### src/rtl/exp_sweep_driver.sv
`timescale 1ns/1ps
`default_nettype none
// ============================================================================
// exp_sweep_driver : walks every bfloat16 code through the exp unit handshake
//                    and queues {input, result} pairs in a small FWFT FIFO.
// Revision 1.0
// ============================================================================
module exp_sweep_driver #(
  parameter int DW          = 16,
  parameter int FIFO_DEPTH  = 4,
  parameter int TIMEOUT_CYC = 64,
  parameter int INCLUDE_NAN = 0
) (
  input  logic            clk,
  input  logic            rst,
  input  logic            start_i,
  input  logic            abort_i,
  output logic            busy_o,
  output logic            done_o,
  output logic            err_timeout_o,
  output logic [16:0]     pair_count_o,
  input  logic            exp_ready_i,
  output logic            exp_valid_o,
  output logic [DW-1:0]   exp_data_o,
  input  logic            exp_valid_i,
  input  logic [DW-1:0]   exp_data_i,
  output logic            exp_padv_o,
  output logic            res_valid_o,
  input  logic            res_ready_i,
  output logic [2*DW-1:0] res_data_o
);

  localparam int AW = $clog2(FIFO_DEPTH);
  localparam int TW = $clog2(TIMEOUT_CYC + 1);
  localparam int MW = DW - 9;

  // Sign / 8-bit exponent / mantissa layout; infinities bound the NaN-free sweep.
  localparam logic [DW-1:0] NEG_ZERO   = {1'b1, {(DW-1){1'b0}}};
  localparam logic [DW-1:0] NEG_INF    = {1'b1, 8'hFF, {MW{1'b0}}};
  localparam logic [DW-1:0] POS_INF    = {1'b0, 8'hFF, {MW{1'b0}}};
  localparam logic [DW-1:0] START_CODE = (INCLUDE_NAN != 0) ? {DW{1'b1}} : NEG_INF;
  localparam logic [DW-1:0] LAST_CODE  = (INCLUDE_NAN != 0) ? {1'b0, {(DW-1){1'b1}}} : POS_INF;

  localparam logic [2:0] S_IDLE  = 3'd0;
  localparam logic [2:0] S_ISSUE = 3'd1;
  localparam logic [2:0] S_WAIT  = 3'd2;
  localparam logic [2:0] S_ACK   = 3'd3;
  localparam logic [2:0] S_DONE  = 3'd4;
  localparam logic [2:0] S_ERR   = 3'd5;

  logic [2:0]      state;
  logic [2:0]      state_nxt;
  logic [DW-1:0]   code;
  logic [DW-1:0]   code_nxt;
  logic [TW-1:0]   tcnt;
  logic [16:0]     pair_count;
  logic [2*DW-1:0] mem [FIFO_DEPTH];
  logic [AW-1:0]   wr_ptr;
  logic [AW-1:0]   rd_ptr;
  logic [AW:0]     fifo_count;
  logic            fifo_full;
  logic            fifo_empty;
  logic            start_ok;
  logic            issue;
  logic            push;
  logic            pop;
  logic            timeout_hit;
  logic            last_code;

  assign fifo_full   = (fifo_count == (AW+1)'(FIFO_DEPTH));
  assign fifo_empty  = (fifo_count == '0);
  assign start_ok    = start_i & ~abort_i &
                       ((state == S_IDLE) | (state == S_DONE) | (state == S_ERR));
  assign issue       = (state == S_ISSUE) & exp_ready_i & ~fifo_full & ~abort_i;
  assign push        = (state == S_WAIT) & exp_valid_i & ~abort_i;
  assign pop         = ~fifo_empty & res_ready_i;
  assign timeout_hit = (state == S_WAIT) & ~exp_valid_i & (tcnt >= TW'(TIMEOUT_CYC - 1));
  assign last_code   = (code == LAST_CODE);

  // Negative half counts down toward -0, then jumps to +0 and counts up.
  always_comb begin
    code_nxt = code + 1'b1;
    if (code == NEG_ZERO)
      code_nxt = '0;
    else if (code[DW-1])
      code_nxt = code - 1'b1;
  end

  always_ff @(posedge clk or posedge rst) begin
    if (rst)
      state <= S_IDLE;
    else
      state <= state_nxt;
  end

  always_comb begin
    state_nxt = state;
    if (abort_i) begin
      state_nxt = S_IDLE;
    end else begin
      case (state)
        S_IDLE, S_DONE, S_ERR: if (start_i) state_nxt = S_ISSUE;
        S_ISSUE:               if (issue) state_nxt = S_WAIT;
        S_WAIT: begin
          if (exp_valid_i)
            state_nxt = S_ACK;
          else if (timeout_hit)
            state_nxt = S_ERR;
        end
        S_ACK:                 state_nxt = last_code ? S_DONE : S_ISSUE;
        default:               state_nxt = S_IDLE;
      endcase
    end
  end

  always_comb begin
    busy_o        = 1'b0;
    done_o        = 1'b0;
    err_timeout_o = 1'b0;
    exp_valid_o   = 1'b0;
    exp_data_o    = '0;
    exp_padv_o    = 1'b0;
    case (state)
      S_ISSUE: begin
        busy_o      = 1'b1;
        exp_valid_o = exp_ready_i & ~fifo_full;
        exp_data_o  = code;
      end
      S_WAIT: begin
        busy_o     = 1'b1;
        exp_data_o = code;
      end
      S_ACK: begin
        busy_o     = 1'b1;
        exp_padv_o = 1'b1;
      end
      S_DONE:  done_o        = 1'b1;
      S_ERR:   err_timeout_o = 1'b1;
      default: ;
    endcase
  end

  // Timeout counter includes the issue cycle, so ERR lands TIMEOUT_CYC cycles after issue.
  always_ff @(posedge clk or posedge rst) begin
    if (rst) begin
      code       <= START_CODE;
      tcnt       <= '0;
      pair_count <= '0;
    end else if (start_ok) begin
      code       <= START_CODE;
      tcnt       <= '0;
      pair_count <= '0;
    end else begin
      if (issue)
        tcnt <= TW'(1);
      else if ((state == S_WAIT) && (tcnt != '1))
        tcnt <= tcnt + 1'b1;
      if (push && (pair_count != '1))
        pair_count <= pair_count + 1'b1;
      if ((state == S_ACK) && !abort_i && !last_code)
        code <= code_nxt;
    end
  end

  always_ff @(posedge clk or posedge rst) begin
    if (rst) begin
      wr_ptr     <= '0;
      rd_ptr     <= '0;
      fifo_count <= '0;
      for (int i = 0; i < FIFO_DEPTH; i++)
        mem[i] <= '0;
    end else begin
      if (push) begin
        mem[wr_ptr] <= {code, exp_data_i};
        wr_ptr      <= wr_ptr + 1'b1;
      end
      if (pop)
        rd_ptr <= rd_ptr + 1'b1;
      case ({push, pop})
        2'b10:   fifo_count <= fifo_count + 1'b1;
        2'b01:   fifo_count <= fifo_count - 1'b1;
        default: ;
      endcase
    end
  end

  assign pair_count_o = pair_count;
  assign res_valid_o  = ~fifo_empty;
  assign res_data_o   = mem[rd_ptr];

endmodule

`default_nettype wire

### config.mk
export PLATFORM = asap7
export DESIGN_NAME = exp_sweep_driver
export DESIGN_NICKNAME = d
export VERILOG_FILES = /design/src/rtl/exp_sweep_driver.sv
export SDC_FILE = /design/constraint.sdc
export NUM_CORES = 1
export LEC_CHECK = 0
export ABC_CLOCK_PERIOD_IN_PS = 1740
export BUFFER_PORTS_ARGS = -buffer_cell BUFx2_ASAP7_75t_R
export CORE_MARGIN = 1
export CORE_UTILIZATION = 35
export CORNER = TC
export CTS_CLUSTER_SIZE = 20
export DETAILED_ROUTE_END_ITERATION = 10
export SETUP_SLACK_MARGIN = 10.0
export SYNTH_ARGS = -nofsm -noshare
export SYNTH_HDL_FRONTEND = slang
export SYNTH_SLANG_ARGS = --single-unit
### constraint.sdc
# times in ps, capacitances in fF
create_clock -name clk -period 1740 [get_ports clk]
set_input_delay 348 -clock clk [delete_from_list [all_inputs] [get_ports clk]]
set_output_delay 348 -clock clk [all_outputs]
set_load 5 [all_outputs]
==> run summary, run 1 <==
fmax = 1.22 GHz
fin cells = 1452
multi-input logic area = 69.7 sq um
RSZ-0062 raised after global routing = no
dpl cells = 1419
Seq/Total Area, Yosys = 45.6%
number of remaining DRC errors = 0
first-pass GRT wire length = 4850 microns
Place WS = 964 ps
Clock Sinks = 178
Die Area = 509 sq um
Final min period = 822 ps
synth unique cells = 39
vias = 10200
post-CTS setup buffer count = 0
total CTS buffers = 17
Power per Cell Area = 3420 nW/um^2
top-level I/O count = 94
H-tree Lvls = 4
gr ovfl total = 0
Slew headroom = 23.2%
ys async rst share = 100%
Die Y = 22.6 microns
top post-synthesis cells by area = DFFASRHQNx1 (46%), OA21x2 (9.9%), NAND2x1 (8.1%)
starting density of the core = 35.6%
routed wire length = 3110 microns
Final setup viols = 0
initial drt markers = 222
Peak VDD IR = 1.28 mV
count leader, synth = DFFASRHQNx1
Syn Area/Cell = 0.139 sq um
clock root buffer = BUFx4
CTS resizes = 0
top_reg_cell synth = DFFASRHQNx1
Die Width = 22.6 microns
Yosys top cell by area = DFFASRHQNx1
share of cells above drive strength 1 = 31.7%
synthesized cell area = 148 sq um
gpl congestion = 0.530
hold violation total from the final report = 0
number of global-route vias before repair = 9157
drt pass-1 iters = 4
M4 usage in global routing = 1.89%
GRT Util Overall = 7.45%
startpoint types = flop
Crit Path Max Fanout = 33
CP Class = flop to output port
Layout Skew = 6.35 ps
CTS tree = done
Critical Path AT = 474 ps
setup TNS = 0 ps
Skew-Pair Late Insertion Delay = 88 ps
PortBufs = 93
Worst setup EP type = output port
final-layout fill cell count = 2069
Mapped Cells = 1064
num rows = 75
Routed WL per cell = 2.14 microns
Max clock buf depth = 2
Reg clk slew, reported paths = 18 ps
largest net degree at the start of global routing = 129
CP required = 1392 ps
fin crit share = 47.2%
Register Area = 67.5 sq um
DR vias/cell = 7.04
top post-synthesis cells by count = DFFASRHQNx1 (178), OA21x2 (144), NAND2x1 (137)
busiest metal layer after global routing = M2
Hold Buf Count CTS = 0
Detail Placement HPWL = 2020 microns
P_leak = 0.127 uW
top cell type's share of synthesized area = 45.6%
core area = 416 sq um
GR Util M2 = 18.1%
# nets final = 1313
Final ANT Viol Nets = 0
max-slew violation count = 0
final worst-path setup slack = 918 ps
#FFs+latches synth = 178
Worst-Margin Slew = 246 ps
status = finished, final reports clean
yosys warns = 1
Hold Crit Class = flop to flop
Area growth syn-to-layout = 13.6%
maxcap violations = 0
grt M3 use = 14.7%
diode count = 0
final timing paths:
| path | from | to | slack (ps) | cells after the start |
|---|---|---|---|---|
| min in group asynchronous | rst | mem[32] | 304 | 2 |
| setup / recovery | rd_ptr[1] | res_data_o[26] | 918 | 5 |
| setup reg to reg | state[2] | mem[54] | 1221 | 7 |
| max in group asynchronous | rst | mem[30] | 1264 | 3 |
| hold reg to reg | mem[94] | mem[94] | 60 | 1 |
| hold / removal | mem[94] | mem[94] | 60 | 1 |
cell usage in the layout, fill, tap and decap left out, drive strengths merged, types with 6 or more instances in the layout:
| cell type | n |
|---|---|
| OR3 | 24 |
| OR2 | 38 |
| TIEHI | 178 |
| AND4 | 14 |
| AND3 | 36 |
| OA211 | 41 |
| NOR2 | 63 |
| AOI21 | 12 |
| AO21 | 84 |
| INV | 120 |
| AND2 | 18 |
| BUF | 123 |
| NOR3 | 6 |
| OA21 | 144 |
| OR4 | 14 |
| NAND2 | 140 |
| OAI21 | 22 |
| DFFASRHQN | 178 |
| XNOR2 | 18 |
power by group:
group / total (uW) / internal [uW] / switching, uW
Combinational: 298 / 134 / 164
Clock: 98.9 / 49.4 / 49.6
Sequential: 178 / 149 / 29.1
Total: 575 / 332 / 243
cell families after synthesis:
| group | share of synthesized area [%] |
|---|---|
| flip-flops | 45.6 |
| XOR/XNOR | 2.39 |
| other | 0.0296 |
| buffers and inverters | 7.19 |
| AO/OA/AOI/OAI | 22.0 |
| AND/OR/NAND/NOR | 22.7 |
| adder cells (fa/ha/maj) | 0.138 |
area by class of cell:
type                       instances  share of cell area (%)
tie                              178                    4.63
inverter                         111                    2.93
clock buffer                      20                    2.29
multi-input combinational        700                    41.5
timing repair buffer             103                    4.80
tap                              150                    2.60
sequential                       178                    40.2
clock inverter                    12                    1.07
flip-flops by register name, summed over array words and instances (netlist names):
signal        count
fifo_count        3
tcnt              7
rd_ptr            2
code             16
state             3
wr_ptr            2
mem             128
pair_count_o     17
worst max-delay path, cell delays in order (launching register included):
cell and delay (ps):
DFFASRHQNx1 55, BUFx3 55, INVx1 119, OA211x2 91
AO21x1 30, BUFx2 31
layer usage:
layer | routed length, microns | share of wire, % | vias up
M7 | 0 | 0 | -
M6 | 0 | 0 | 0
M5 | 60 | 1.9 | 0
M4 | 222 | 7.1 | 50
M3 | 1500 | 48 | 464
M2 | 1320 | 43 | 5896
M1 | - | - | 3811
stage by stage:
step | total power, uW | cell area (sq um) | hold slack [ps] | utilization [%]
after detailed placement | 479 | 162 | 61.1 | 39.0
final | 575 | 168 | 60.2 | 40.4
after CTS | 578 | 168 | 60.9 | 40.3
after floorplan | 429 | 156 | 58.2 | -
after global routing | 597 | 168 | 62.1 | 40.4
after global placement | 478 | 162 | 60.4 | 39.0
(Power assumes the default switching activity.)
==> run 2: changes to the inputs <==
ABC_CLOCK_PERIOD_IN_PS = 670   (was 1740)
clock period = 670 ps   (was 1740 ps; I/O delays follow)
==> run 2 against run 1 <==
Compared with the run above: sequential power grew to 2.6 times the previous value; clock skew is 0.29 ps lower; die area did not move; highest routed layer unchanged; critical path type unchanged; clock-buffer cell count stayed put.
==> run summary, run 2 (synthesis gave the netlist of run 1 again) <==
status = finished, final reports clean
CTS resizes = 0
WP buf/inv = 2
Largest register FFs = 128
CP Class = flop to output port
first-pass GRT wire length = 4910 microns
Crit Path Max Fanout = 16
hold violation total from the final report = 0
Register Area = 67.5 sq um
RSZ-0062 raised after global routing = no
Final min period = 543 ps
drt pass-1 iters = 4
Biggest register = mem
r2r setup slk = 198 ps
share of cells above drive strength 1 = 31.7%
worst-case reg-to-reg path depth = 9
Critical Path AT = 409 ps
HP Start = mem[94]
Final setup viols = 0
vias = 10200
Routed WL per cell = 2.15 microns
number of remaining DRC errors = 0
Final ANT Viol Nets = 0
Hold WS = 60.8 ps
Finished Cell Area = 167 sq um
Clock Sinks = 178
Detail Placement HPWL = 2060 microns
Reg clk slew, reported paths = 18 ps
crit path cell chain = INVx2 -> AND3x1 -> NOR2x1 -> NOR2x1 -> BUFx2
multi-input logic area = 69.7 sq um
DR vias/cell = 7.04
Hold Path Depth = 1
Place WS = 179 ps
Peak VDD IR = 3.08 mV
Critical R2R Launch = code[15]
CP delay by family, top = simple AND/OR/NAND/NOR gates
num rows = 75
CTS tree = done
Area growth syn-to-layout = 13.0%
number of global-route vias before repair = 9279
fmax = 1.84 GHz
CP required = 536 ps
CP most frequent cell = NOR2x1
gpl congestion = 0.534
# nets final = 1313
fin crit share = 81.0%
Hold Buf Count CTS = 0
setup TNS = 0 ps
gr ovfl total = 0
Slew headroom = 24.5%
starting density of the core = 35.6%
GRT Util Overall = 7.48%
max-slew violation count = 0
hold endpoint = mem[94]
PortBufs = 93
Worst-Margin Slew = 242 ps
final worst-path setup slack = 127 ps
clock root buffer = BUFx4
initial drt markers = 182
total CTS buffers = 17
Die Width = 22.6 microns
most frequent cells in the layout = DFFASRHQNx1 (178), TIEHIx1 (178), OA21x2 (144), NAND2x1 (137), INVx1 (108)
final-layout fill cell count = 2094
Layout Skew = 6.06 ps
startpoint types = flop
Max clock buf depth = 2
Util after Layout = 40.2%
Area after DPL = 162 sq um
Worst setup EP type = output port
H-tree Lvls = 4
Die Y = 22.6 microns
diode count = 0
Die Area = 509 sq um
routed wire length = 3120 microns
core area = 416 sq um
RR Endpoint = code[12]
crit-path max cell delay = 93 ps
top-level I/O count = 94
Power per Cell Area = 8860 nW/um^2
maxcap violations = 0
largest net degree at the start of global routing = 94
Skew-Pair Late Insertion Delay = 87 ps
Hold Crit Class = flop to flop
post-CTS setup buffer count = 0
Crit. Startpoint = state[1]
P_leak = 0.126 uW
CP max-delay cell = DFFASRHQNx1
==> run 2: changes by cell type in the layout (fill, tap and decap cells not counted), sizes merged <==
cell	delta
INV	+1
CKINVDC	-2
==> run 2: report_power, final <==
part	total [uW]	internal, uW	leakage (uW)	switching, uW
clock	248	124	0.00672	124
combinational	768	343	0.0889	426
sequential	464	387	0.0307	76.4
==> run 2: how the worst max path moves through the flow <==
stage	to	slack [ps]	cells after the start
2_1_floorplan	code[10]	190	1
3_3_place_gp	mem[84]	179	8
3_5_place_dp	mem[86]	179	8
4_1_cts	exp_data_o[1]	127	5
5_1_grt	exp_data_o[14]	109	5
6_report	exp_data_o[1]	127	5
==> run 2: stage by stage <==
step                      std cells  power, uW
after floorplan                1241       1110
after global placement         1420       1240
after detailed placement       1420       1240
after CTS                      1451       1490
after global routing           1451       1540
final                          1451       1480
==> run 2: cell type report <==
| type | instances | share of cell area [%] |
|---|---|---|
| clock buffers | 20 | 2.27 |
| clock inverters | 11 | 0.716 |
| inverters | 111 | 2.96 |
| multi-input cells | 700 | 41.7 |
| flip-flops and latches | 178 | 40.4 |
| well taps | 150 | 2.62 |
| tie cells | 178 | 4.66 |
| repair buffers | 103 | 4.65 |
==> run 2: layer usage <==
layer | track usage, % | wire length, microns | vias to the layer above
M1 | - | - | 3810
M2 | 18.8 | 1360 | 5924
M3 | 14.4 | 1490 | 435
M4 | 2.14 | 226 | 44
M5 | 1.32 | 41 | 0
M6 | 0 | 0 | 0
M7 | 0 | 0 | -
==> run 3: changes to the inputs <==
ABC_AREA = 1   (was unset)
ABC_CLOCK_PERIOD_IN_PS = 522   (was 670)
clock period = 522 ps   (was 670 ps; I/O delays follow)
==> run 3 against run 2 <==
Compared with the run above: sequential power increased by 41%; cell area is 3.1% higher; routed wire length is 1.0% lower; via count fell by 0.75%; setup slack got worse by 79 ps; first-iteration DRC count increased by 29%; register-to-register slack got worse by 49 ps; clock-buffer cell count is 1 lower; clock skew grew 1.3 ps; global-route usage fell by 0.26 points; combinational power increased by 30%; worst hold slack lost 32 ps; highest routed layer unchanged.
==> run summary, run 3 <==
gr ovfl total = 0
count leader, synth = AO21x1
RSZ-0062 raised after global routing = no
Critical Path AT = 369 ps
Die Width = 22.9 microns
core area = 433 sq um
routed wire length = 3090 microns
Largest register FFs = 128
final worst-path setup slack = 48.5 ps
startpoint types = flop
num rows = 77
most frequent cells in the layout = AO21x1 (269), NOR2x1 (207), DFFASRHQNx1 (178), TIEHIx1 (178), BUFx2 (94)
clock root buffer = BUFx4
largest family of logic cells by synthesized area = compound AO/OA/AOI/OAI gates
Max clock buf depth = 2
Layout Skew = 7.40 ps
diode count = 0
top_reg_cell synth = DFFASRHQNx1
Worst-Margin Slew = 186 ps
#FFs+latches synth = 178
top post-synthesis cells by count = AO21x1 (269), NOR2x1 (207), DFFASRHQNx1 (178)
maxcap violations = 0
Routed WL per cell = 2.05 microns
sequential share of power = 32.9%
final-layout fill cell count = 2214
fmax = 2.11 GHz
Int Pwr = 1140 uW
Final ANT Viol Nets = 0
CTS resizes = 0
Seq/Total Area, Yosys = 44.2%
ys async rst share = 100%
max-slew violation count = 0
clock share of power = 16.8%
Worst setup EP type = output port
share of cells above drive strength 1 = 17.3%
largest net degree at the start of global routing = 71
post-CTS setup buffer count = 0
initial drt markers = 234
Area growth syn-to-layout = 12.8%
setup TNS = 0 ps
drt pass-1 iters = 3
Die Area = 524 sq um
Yosys top cell by area = DFFASRHQNx1
Final setup viols = 0
simple-gate portion of the synthesized area = 21.4%
top cell type's share of synthesized area = 44.2%
synthesized cell area = 153 sq um
Tot Pwr = 1980 uW
Detail Placement HPWL = 2040 microns
yosys warns = 1
top post-synthesis cells by area = DFFASRHQNx1 (44%), AO21x1 (15%), NOR2x1 (12%)
Power per Cell Area = 11500 nW/um^2
vias = 10100
Hold Crit Class = primary input to flop
Die Y = 22.9 microns
Syn Area/Cell = 0.139 sq um
Final min period = 473 ps
Hold Buf Count CTS = 0
CP Class = flop to output port
number of global-route vias before repair = 9387
post-synthesis compound-gate area fraction = 23.6%
P_leak = 0.127 uW
top-level I/O count = 94
total CTS buffers = 17
H-tree Lvls = 4
Finished Cell Area = 172 sq um
Mapped Cells = 1099
dpl cells = 1472
starting density of the core = 35.3%
Reg clk slew, reported paths = 20 ps
DR vias/cell = 6.74
synth unique cells = 36
Clock Sinks = 178
Slew headroom = 41.8%
gpl congestion = 0.551
Crit Path Max Fanout = 16
NetSw = 839 uW
fin crit share = 90.7%
Place WS = 123 ps
Biggest register = mem
Sw Share = 42.4%
PortBufs = 93
Adder-Cell Fraction of Synth Area = 0.134%
Skew-Pair Late Insertion Delay = 89 ps
hold violation total from the final report = 0
Area after DPL = 166 sq um
# nets final = 1361
commonest non-fill, non-tap cell in the layout = AO21x1
CTS tree = done
CP required = 418 ps
first-pass GRT wire length = 4910 microns
Peak VDD IR = 3.96 mV
Comb pwr share = 50.3%
xor and xnor area share after synthesis = 3.57%
GRT Util Overall = 7.22%
number of remaining DRC errors = 0
status = finished, final reports clean
fin cells = 1504
[run 3: changes by cell type after synthesis, moves of 34 or more]
cell     before  now
AO21x1       80  269
BUFx2        66   30
INVx1       109   75
NAND2x1     137   89
NOR2x1       62  207
OA211x2      41    0
OA21x2      144   17
OR2x2        38    4
[run 3: final timing paths]
check,slack [ps],start,endpoint,cells after the start
worst max-delay path,49,state[2],exp_data_o[6],8
worst min-delay path,29,abort_i,state[2],2
worst max register to register,149,state[1],mem[9],8
worst min register to register,58,tcnt[4],tcnt[4],1
max in group asynchronous,330,rst,pair_count_o[11],3
min in group asynchronous,31,rst,mem[42],2
[run 3: critical path, stage by stage, from the launching register on]
cell	delay, ps
DFFASRHQNx1	81
INVx2	27
NOR2x1	19
NAND2x1	20
INVx1	19
NOR2x1	14
BUFx3	39
NOR2x1	19
BUFx2	32
[run 3: per-stage QoR]
step | util [%] | hold slack [ps]
6_report | 39.8 | 28.6
5_1_grt | 39.8 | 22.9
3_3_place_gp | 38.4 | 58.4
3_5_place_dp | 38.4 | 58.3
2_1_floorplan | - | 55.7
4_1_cts | 39.8 | 24.9
[run 3: cell families (layout without fill, tap and decap cells)]
logic type	after synthesis	after routing
adders and majority gates	1	1
xor gates and xnor gates	34	34
AOI/OAI and AO/OA	375	375
other	1	178
and+or+nand+nor	359	359
buffers and inverters	151	225
DFF	178	178
[run 3: power groups by stage]
stage | Combinational, uW | Sequential (uW) | Clock (uW)
finish | 996 | 652 | 333
detailed placement | 1010 | 662 | 0
CTS | 1010 | 652 | 339
floorplan | 861 | 646 | 0
global placement | 1000 | 662 | 0
global route | 1050 | 660 | 352
[run 3: cell type report]
type | count | area, sq um | share of cell area, %
clock buffer | 19 | 3.65 | 2.12
clock inverter | 13 | 2.22 | 1.29
inverter | 85 | 3.98 | 2.31
multi-input combinational | 769 | 74.3 | 43.1
sequential | 178 | 67.5 | 39.2
tap | 154 | 4.49 | 2.61
tie | 178 | 7.79 | 4.52
timing repair buffer | 108 | 8.38 | 4.87
[run 3: routing by layer]
layer,vias to the layer above,track usage (%),routed length [microns]
M1,3877,-,-
M7,-,0,0
M4,78,2.10,215
M5,0,1.38,57
M3,428,14.4,1530
M2,5753,17.4,1290
M6,0,0,0
